### src/rtl/mac_operand_feeder_pkg.sv
// Shared definitions for the MAC operand feeder: result width derivation,
// the fixed MAC latency contract and the frame-tracking state encoding.
package mac_operand_feeder_pkg;

    // Product issued in cycle t is visible on mac_result from cycle t+2.
    localparam int MAC_LATENCY = 2;

    typedef logic [1:0] frame_state_t;

    localparam frame_state_t ST_IDLE  = 2'd0;
    localparam frame_state_t ST_RUN   = 2'd1;
    localparam frame_state_t ST_DRAIN = 2'd2;

    function automatic int acc_width(input int width);
        return 2 * width + 1;
    endfunction

endpackage

### src/rtl/mac_feeder_fifo.sv
// Small synchronous operand FIFO with a fall-through head (rdata always shows
// the oldest entry). DEPTH must be a power of two and at least 2.
module mac_feeder_fifo
    import mac_operand_feeder_pkg::*;
#(
    parameter int W     = 17,
    parameter int DEPTH = 4
) (
    input  logic         clk,
    input  logic         rst_n,
    input  logic         push,
    input  logic         pop,
    input  logic [W-1:0] wdata,
    output logic [W-1:0] rdata,
    output logic         full,
    output logic         empty
);

    localparam int AW = $clog2(DEPTH);
    localparam int PW = AW + 1;

    logic [W-1:0]  mem [DEPTH];
    logic [PW-1:0] wr_ptr;
    logic [PW-1:0] rd_ptr;

    // Extra pointer bit distinguishes full from empty when the indices match.
    assign empty = (wr_ptr == rd_ptr);
    assign full  = (wr_ptr[AW] != rd_ptr[AW]) && (wr_ptr[AW-1:0] == rd_ptr[AW-1:0]);
    assign rdata = mem[rd_ptr[AW-1:0]];

    always_ff @(posedge clk or negedge rst_n) begin
        if (!rst_n) begin
            wr_ptr <= '0;
            rd_ptr <= '0;
        end else begin
            if (push && !full) begin
                wr_ptr <= wr_ptr + PW'(1);
            end
            if (pop && !empty) begin
                rd_ptr <= rd_ptr + PW'(1);
            end
        end
    end

    always_ff @(posedge clk) begin
        if (push && !full) begin
            mem[wr_ptr[AW-1:0]] <= wdata;
        end
    end

endmodule

### src/rtl/mac_operand_feeder.sv
// Feeds operand pairs to the free-running MAC and reports per-frame dot products
// by differencing accumulator snapshots. Define MAC_FEEDER_STATS_EN for stat ports.
module mac_operand_feeder
    import mac_operand_feeder_pkg::*;
#(
    parameter int WIDTH = 8,
    parameter int DEPTH = 4,
    parameter int CNT_W = 8,
    localparam int ACC_W = acc_width(WIDTH)
) (
    input  logic             clk,
    input  logic             rst_n,
    input  logic             in_valid,
    output logic             in_ready,
    input  logic [WIDTH-1:0] in_a,
    input  logic [WIDTH-1:0] in_b,
    input  logic             in_last,
    output logic [WIDTH-1:0] mac_a,
    output logic [WIDTH-1:0] mac_b,
    input  logic [ACC_W-1:0] mac_result,
    output logic             frame_valid,
    input  logic             frame_ready,
    output logic [ACC_W-1:0] frame_sum,
    output logic [CNT_W-1:0] frame_len
`ifdef MAC_FEEDER_STATS_EN
    ,
    output logic [15:0]      stat_frames,
    output logic [15:0]      stat_stall
`endif
);

    localparam int FW = 2 * WIDTH + 1;

    function automatic logic [CNT_W-1:0] sat_inc_cnt(input logic [CNT_W-1:0] v);
        return (&v) ? v : v + CNT_W'(1);
    endfunction

    logic             fifo_push;
    logic             fifo_pop;
    logic             fifo_full;
    logic             fifo_empty;
    logic [FW-1:0]    fifo_wdata;
    logic [FW-1:0]    fifo_rdata;

    logic             head_last;
    logic [WIDTH-1:0] head_a;
    logic [WIDTH-1:0] head_b;
    logic             last_block;
    logic             head_stall;

    frame_state_t     state;
    logic [CNT_W-1:0] beat_cnt;
    logic [CNT_W-1:0] drain_len;

    logic             vld_p0;
    logic             first_p0;
    logic             last_p0;
    logic [WIDTH-1:0] a_p0;
    logic [WIDTH-1:0] b_p0;
    logic             first_p1;
    logic             last_p1;
    logic             last_p2;
    logic [ACC_W-1:0] base_acc;

    assign fifo_wdata                  = {in_last, in_a, in_b};
    assign {head_last, head_a, head_b} = fifo_rdata;

    assign in_ready  = rst_n & ~fifo_full;
    assign fifo_push = in_valid & in_ready;

    // A new last beat must wait until the single result slot and its snapshot are free.
    assign last_block = frame_valid | (state == ST_DRAIN);
    assign head_stall = ~fifo_empty & head_last & last_block;
    assign fifo_pop   = ~fifo_empty & ~head_stall;

    mac_feeder_fifo #(
        .W     (FW),
        .DEPTH (DEPTH)
    ) u_fifo (
        .clk   (clk),
        .rst_n (rst_n),
        .push  (fifo_push),
        .pop   (fifo_pop),
        .wdata (fifo_wdata),
        .rdata (fifo_rdata),
        .full  (fifo_full),
        .empty (fifo_empty)
    );

    // ---- p0: issue cycle t, operands presented to the MAC ----
    always_ff @(posedge clk or negedge rst_n) begin
        if (!rst_n) begin
            vld_p0   <= 1'b0;
            first_p0 <= 1'b0;
            last_p0  <= 1'b0;
            a_p0     <= '0;
            b_p0     <= '0;
        end else begin
            vld_p0   <= fifo_pop;
            first_p0 <= fifo_pop & (beat_cnt == '0);
            last_p0  <= fifo_pop & head_last;
            a_p0     <= fifo_pop ? head_a : '0;
            b_p0     <= fifo_pop ? head_b : '0;
        end
    end

    assign mac_a = a_p0;
    assign mac_b = b_p0;

    always_ff @(posedge clk or negedge rst_n) begin
        if (!rst_n) begin
            beat_cnt <= '0;
        end else if (fifo_pop) begin
            beat_cnt <= head_last ? '0 : sat_inc_cnt(beat_cnt);
        end
    end

    always_ff @(posedge clk) begin
        if (fifo_pop && head_last) begin
            drain_len <= sat_inc_cnt(beat_cnt);
        end
    end

    always_ff @(posedge clk or negedge rst_n) begin
        if (!rst_n) begin
            state <= ST_IDLE;
        end else begin
            case (state)
                ST_IDLE: begin
                    if (fifo_pop) begin
                        state <= head_last ? ST_DRAIN : ST_RUN;
                    end
                end
                ST_RUN: begin
                    if (fifo_pop && head_last) begin
                        state <= ST_DRAIN;
                    end
                end
                ST_DRAIN: begin
                    if (last_p2) begin
                        state <= ST_IDLE;
                    end
                end
                default: state <= ST_IDLE;
            endcase
        end
    end

    // ---- p1: t+1, accumulator holds everything before the first beat ----
    always_ff @(posedge clk or negedge rst_n) begin
        if (!rst_n) begin
            first_p1 <= 1'b0;
            last_p1  <= 1'b0;
        end else begin
            first_p1 <= vld_p0 & first_p0;
            last_p1  <= vld_p0 & last_p0;
        end
    end

    always_ff @(posedge clk) begin
        if (first_p1) begin
            base_acc <= mac_result;
        end
    end

    // ---- p2: t+2, accumulator includes the last beat's product ----
    always_ff @(posedge clk or negedge rst_n) begin
        if (!rst_n) begin
            last_p2 <= 1'b0;
        end else begin
            last_p2 <= last_p1;
        end
    end

    // ---- p3: result register; modular difference absorbs accumulator wrap ----
    always_ff @(posedge clk or negedge rst_n) begin
        if (!rst_n) begin
            frame_valid <= 1'b0;
            frame_sum   <= '0;
            frame_len   <= '0;
        end else if (last_p2) begin
            frame_valid <= 1'b1;
            frame_sum   <= mac_result - base_acc;
            frame_len   <= drain_len;
        end else if (frame_valid && frame_ready) begin
            frame_valid <= 1'b0;
        end
    end

`ifdef MAC_FEEDER_STATS_EN
    function automatic logic [15:0] sat_inc16(input logic [15:0] v);
        return (&v) ? v : v + 16'd1;
    endfunction

    always_ff @(posedge clk or negedge rst_n) begin
        if (!rst_n) begin
            stat_frames <= '0;
            stat_stall  <= '0;
        end else begin
            if (frame_valid && frame_ready) begin
                stat_frames <= stat_frames + 16'd1;
            end
            if (head_stall) begin
                stat_stall <= sat_inc16(stat_stall);
            end
        end
    end
`endif

endmodule

### config.mk
export PLATFORM = ihp-sg13g2
export DESIGN_NAME = mac_operand_feeder
export DESIGN_NICKNAME = d
export VERILOG_FILES = /design/src/rtl/mac_operand_feeder_pkg.sv /design/src/rtl/mac_feeder_fifo.sv /design/src/rtl/mac_operand_feeder.sv
export SDC_FILE = /design/constraint.sdc
export NUM_CORES = 1
export LEC_CHECK = 0
export BUFFER_PORTS_ARGS = -buffer_cell sg13g2_buf_4
export CAP_MARGIN = 25
export CORE_MARGIN = 20
export CORE_UTILIZATION = 47
export DETAILED_ROUTE_END_ITERATION = 7
export GPL_TIMING_DRIVEN = 0
export PLACE_DENSITY = 0.71
export SLEW_MARGIN = 0
export SYNTH_ARGS = -nofsm -noshare
export SYNTH_HDL_FRONTEND = slang
export SYNTH_SLANG_ARGS = --single-unit
### constraint.sdc
create_clock -name clk -period 1.6 [get_ports clk]
set_input_delay 0 -clock clk [delete_from_list [all_inputs] [get_ports clk]]
set_output_delay 0 -clock clk [all_outputs]
set_load 0.02 [all_outputs]
==> run metrics, run 1 <==
Worst-Margin Slew=0.295 ns; Max-Cap Viols=0; Non-Filler Instances=905; worst min-delay path category=in2async; critical path capture point type=flip-flop; clk slew on worst S/H paths=0.03 ns; Sink Count=157; RSZ-0062 raised after global routing=true; top cells by area, synth=dfrbpq_1 (58%), mux2_1 (13%), mux4_1 (4.9%); FP Rows=43; Total GRT Usage=7.44%; failing checks=max-fanout violations; Clock Latency Late Sink=0.37 ns; Clock Tree Buf Depth=3; via count=5089; maximum clock frequency=0.655 GHz; P_leak=746 nW; nets@finish=942; Area Growth Syn to Fin=34.5%; DRT Pass-1 Iters=4; Final Max Tran Viols=0; Main synth FF type=dfrbpq_1; synthesized instance count=590; Netlist cell types=35; Port Buffer Count=77; pwr/cell area=1040 nW/um^2; Die ar.=43100 um^2; Yosys warnings=1; GP Congestion=0.492; wire length of the first global-routing pass=36.5 mm; Core Region=27200 um^2; wire length per cell=26.3 um; commonest non-fill, non-tap cell in the layout=dfrbpq_1; Final Hold Fails=0; CP peak stage delay=0.18 ns; initial DRC count=184; Slowest-stage cell, CP=mux2_1; Antenna Violating Nets Remaining=0; Tot Pwr=18.4 mW; CTS root buf=buf_8; max-fanout violation count=1; vias in the first global route=5395; final core utilization=65.3%; slew margin rel.=88.2%; layout cell share with drive strength beyond 1=20.7%; Crit Path Category=reg2reg; largest net degree at the start of global routing=17; status=finished, violations left; num ports=81; crit path launch type=flip-flop; CTS H-tree depth=5; CP arrival=1.77 ns; Layout Skew=0.00448 ns; Peak VDD IR=26.6 mV; CTS tree=done; Design Area, Final=17700 um^2; Crit path buffers/inverters=4; Placed Cells=792; worst-path cell chain=buf_2 > xor2_1 > nor3_1 > nor2b_2 > nand2_2 > nor3_1 > buf_4 > buf_2 > buf_4 > mux2_1; post-DR vias/cell=5.62; Max FO, Critical Path=8; Synth area leader=dfrbpq_1; final setup vio count=0; flops & latches, synth=157; post-DP HPWL=16.9 mm; Num CTS Buffers=49; Die Ht=208 um; Filler cells=1233; Well Taps=0; Initial Util=48.6%; total gr overflow=0; sequential element share of the synthesized area=58.3%; Crit path max-delay family=buffers and inverters; Syn Area/Cell=22.4 um^2; Final period util=95.4%; Final Critical Period=1.53 ns; dpl cell area=15200 um^2; DRC Markers=0; Post-Route WL=23.8 mm; CP Data Required Time=1.85 ns; most frequent cells in the layout=dfrbpq_1 (152), mux2_1 (98), tiehi (93), buf_4 (91), buf_1 (62); Diodes inserted=0; initial antenna violation count=0; Synth top area share=58.3%; Mapped Area=13200 um^2; Die Wd=208 um
worst register-to-register path: cells and delay by family, from the launching register on:
kind                      cells  stage delay [ns]
buffers and inverters         4             0.53
and+or+nand+nor               4             0.38
muxes                         1             0.18
DFF                           1             0.17
xor gates and xnor gates      1             0.15
per-stage QoR:
stage,hold WS (ns),setup TNS [ns],setup slack (ns)
3_3_place_gp,0.149,-5.01,-0.161
5_1_grt,0.0830,-0.130,-0.0368
2_1_floorplan,0.0738,0,0.0746
3_5_place_dp,0.160,-30.74,-0.767
6_report,0.0705,0,0.0734
4_1_cts,0.0709,0,0.00162
cell families (layout without fill, tap and decap cells):
kind of cell	count (synthesis)	after routing	synth area share [%]
flops	157	157	58.3
simple gates	149	149	10.1
mux	116	116	18.5
compound gates	72	72	5.28
buf+inv	60	283	3.89
xor+xnor	35	35	3.85
other cells	1	93	0.0550
synth_stat cells (3+ instances only):
cell	instances
a221oi_1	4
nor2_1	33
nor3_1	11
buf_8	4
inv_1	21
nand2b_1	12
mux4_1	17
nor2b_1	10
mux2_1	98
xor2_1	8
buf_1	19
or2_1	3
buf_4	4
o21ai_1	29
xnor2_1	27
nand3b_1	3
a21oi_1	32
a21o_1	5
buf_2	12
nand3_1	8
dfrbpq_1	157
nand2_1	24
and2_1	29
and3_1	5
sequential cells by signal, summed over array words and instances (netlist names), 2 cells and up:
signal and cells:
u_fifo.mem 68, frame_len 8, beat_cnt 8, drain_len 8
mac_a 8, u_fifo.wr_ptr 3, base_acc 17, frame_sum 17
state 2, mac_b 8, u_fifo.rd_ptr 3
layer usage:
layer | wire (um) | vias to the layer above | track usage, %
Metal5 | 0 | - | 0
Metal4 | 207 | 0 | 0
Metal3 | 10500 | 46 | 12.0
Metal2 | 13100 | 2314 | 18.5
Metal1 | - | 2729 | -
cell type report:
| class | count | area [um^2] | area share, % |
|---|---|---|---|
| plain buffers | 37 | 408 | 2.30 |
| clock buffers | 49 | 1500 | 8.48 |
| clock inverters | 3 | 16.3 | 0.0920 |
| inverters | 21 | 118 | 0.665 |
| multi-input cells | 372 | 5030 | 28.4 |
| flip-flops and latches | 157 | 7700 | 43.4 |
| tie cells | 93 | 675 | 3.80 |
| repair buffers | 173 | 2290 | 12.9 |
path summary, 6_finish.rpt:
kind	from	endpoint	slack, ns	depth (start not counted)
hold reg to reg	last_p1$_DFF_PN0_	last_p2$_DFF_PN0_	0.19	0
setup reg to reg	u_fifo.wr_ptr[1]$_DFFE_PN0P_	u_fifo.mem[0][12]$_DFFE_PP_	0.07	10
max in group asynchronous	rst_n	first_p1$_DFF_PN0_	1.10	4
min in group clk	frame_ready	frame_valid$_DFFE_PN0P_	0.15	3
setup / recovery	u_fifo.wr_ptr[1]$_DFFE_PN0P_	u_fifo.mem[0][12]$_DFFE_PP_	0.07	10
hold / removal	rst_n	vld_p0$_DFF_PN0_	0.07	2
where the power goes:
group          internal, mW  switching [mW]  total [mW]
Sequential             7.87           0.614        8.48
Clock                  2.97            1.30        4.27
Combinational          3.15            2.47        5.62
Total                  14.0            4.38        18.4
timing repair:
action,in CTS,in global routing
cloned,0,0
setup buffers,6,21
endpoints found under the setup margin,80,58
hold buffers,36,0
endpoints found under the hold margin,97,0
gates resized for setup,32,27
pin swaps,7,17
Note: power is estimated with default switching activity, not from simulation.
==> inputs of run 2 (changes only) <==
CORE_MARGIN = default   (was 20)
==> run 2 against run 1 <==
Net effect: the run still ends with max-fanout violations unresolved; maximum frequency is 4.2% lower; clock skew up 0.0036 ns; non-clock buffer count increased by 35; wire length rose by 2.8%; critical path depth is the same; global-route usage is 0.45 points higher; sequential share of layout area is 0.61 points lower; first-iteration DRC count increased by 28%; worst setup slack worse by 0.067 ns; worst hold slack improved by 0.055 ns; flip-flop and latch count did not move.
==> run metrics, run 2 (synthesized netlist as in run 1, its figures left out) <==
wire length of the first global-routing pass=37.6 mm (+3.0%); routed length on Metal2=13.4 mm (+2.1%); Well Taps=0 (unchanged); Clock Latency Late Sink=0.37 ns (about the same); r2r startpoint=base_acc[5]$_DFFE_PP_; post-DR vias/cell=5.75 (+2.3%); clk slew on worst S/H paths=0.03 ns (about the same); worst min-delay path category=in2async; Register-to-Register Path Depth=10 (unchanged); CP peak stage delay=0.29 ns (+0.11 ns); commonest non-fill, non-tap cell in the layout=dfrbpq_1; Diodes inserted=0 (unchanged); Total GRT Usage=7.89% (+0.45 points); Core Region=27200 um^2 (unchanged); CTS root buf=buf_8; Crit path buffers/inverters=1 (-3); Final period util=99.6% (+4.2 points); max reg flops=68 (unchanged); Crit Path Category=reg2reg; Worst-Margin Slew=0.318 ns (+0.0227 ns); Port Buffer Count=77 (unchanged); Max-Cap Viols=0 (unchanged); failing checks=max-fanout violations; most frequent cells in the layout=dfrbpq_1 (151), mux2_1 (98), buf_1 (94), tiehi (93), buf_4 (88); Worst Hold Slack=0.126 ns (+0.0552 ns); Metal3 Wirelength=10.4 mm (-1.2%); DRC Markers=0 (unchanged); total gr overflow=0 (unchanged); Placed Cells=792 (unchanged); CP dominant cell by count=o21ai_1; Sink Count=157 (unchanged); Final Max Tran Viols=0 (unchanged); Initial Util=48.6% (unchanged); vias in the first global route=5532 (+2.5%); slew margin rel.=87.3% (-0.91 points); P_leak=735 nW (-1.5%); Peak VDD IR=9.79 mV (-63%); via count=5405 (+6.2%); Slowest-stage cell, CP=or4_2; GP Congestion=0.498 (+1.2%); wire length per cell=26.1 um (-1.0%); crit path capture=frame_sum[16]$_DFFE_PN0P_; worst-path cell chain=buf_2 > nand2b_1 > nand3_1 > or4_2 > nand4_1 > and4_2 > a221oi_1 > o21ai_1 > o21ai_1 > a21o_1; Metal4 Routed Length=708 um (+240%); crit path launch type=flip-flop; final worst slack=0.00678 ns (-0.0666 ns); R2R Setup Slk=0.007 ns (-0.07 ns); CTS H-tree depth=5 (unchanged); Final Critical Period=1.59 ns (+0.0666 ns); Die ar.=41000 um^2 (-4.8%); nets@finish=977 (+3.7%); Die Ht=203 um (-2.4%); Post-Route WL=24.5 mm (+2.8%); post-DP HPWL=16.9 mm (+0.24%); final setup vio count=0 (unchanged); CP arrival=1.84 ns (+0.07 ns); Crit path max-delay family=simple AND/OR/NAND/NOR gates; Max FO, Critical Path=5 (-3); pwr/cell area=1030 nW/um^2 (-0.69%); layout cell share with drive strength beyond 1=20.5% (-0.13 points); DRT Pass-1 Iters=5 (+1); maximum clock frequency=0.628 GHz (-4.2%); initial antenna violation count=0 (unchanged); CTS tree=done; num ports=81 (unchanged); Tot Pwr=18.5 mW (+0.74%); Final Hold Fails=0 (unchanged); Antenna Violating Nets Remaining=0 (unchanged); status=finished, violations left; worst r2r dst=frame_sum[16]$_DFFE_PN0P_; initial DRC count=235 (+28%); Layout Skew=0.00803 ns (+0.00355 ns); Clock Tree Buf Depth=3 (unchanged); CP Data Required Time=1.85 ns (about the same); crit path from=base_acc[5]$_DFFE_PP_; RSZ-0062 raised after global routing=true; FP Rows=43 (unchanged); largest net degree at the start of global routing=17 (unchanged); Non-Filler Instances=940 (+3.9%); Die Wd=203 um (-2.4%); max-fanout violation count=1 (unchanged); critical path capture point type=flip-flop; pre-CTS setup slack=-0.964 ns (-0.197 ns); Area Growth Syn to Fin=36.4%; Num CTS Buffers=49 (unchanged); Crit path depth=10 (unchanged)
run 2: layout make-up:
type / count / area [um^2]
plain buffers: 36 / 394
repair buffers: 209 / 2540
tie cells: 93 / 675
clock buffers: 49 / 1500
inverters: 21 / 118
multi-input cells: 372 / 5040
fillers: 1209 / 9150
clock inverters: 3 / 16.3
flip-flops and latches: 157 / 7700
run 2: worst min-delay path by stage:
stage | from | end | slack (ns) | cells after the start
floorplan | frame_ready | frame_valid$_DFFE_PN0P_ | 0.07 | 1
global placement | frame_ready | frame_valid$_DFFE_PN0P_ | 0.15 | 2
detailed placement | frame_ready | frame_valid$_DFFE_PN0P_ | 0.15 | 2
CTS | frame_ready | frame_valid$_DFFE_PN0P_ | 0.13 | 3
global route | frame_ready | frame_valid$_DFFE_PN0P_ | 0.13 | 3
finish | rst_n | frame_sum[1]$_DFFE_PN0P_ | 0.13 | 3
run 2: worst min-delay path, delay by kind of cell:
kind / cells / cell delay [ns]
buffers and inverters: 3 / 0.36
run 2: report_power, final:
group | total, mW | switching (mW) | internal [mW]
clock | 4.26 | 1.29 | 2.97
sequential | 8.48 | 0.614 | 7.87
combinational | 5.76 | 2.53 | 3.23
run 2: per-stage QoR:
step	TNS, ns	area [um^2]	utilization [%]
floorplan	0	13900	-
global placement	-5.14	15000	55.2
detailed placement	-42.67	15200	56.1
CTS	0	17700	65.1
global route	-0.321	18000	66.3
finish	0	18000	66.3
run 2: per-layer routing:
layer	vias up	track usage, %	part of all wire [%]
Metal1	2799	-	-
Metal2	2466	20.5	55
Metal3	138	11.9	42
Metal4	2	0.0647	2.9
Metal5	-	0	0.037
run 2: timing repair:
item | 4_1_cts | 5_1_grt
hold endpoints to repair | 96 | 0
gates resized for setup | 40 | 23
setup buffers | 29 | 39
gates cloned | 0 | 0
hold buffers | 36 | 0
pin swaps | 13 | 25
endpoints found under the setup margin | 81 | 50
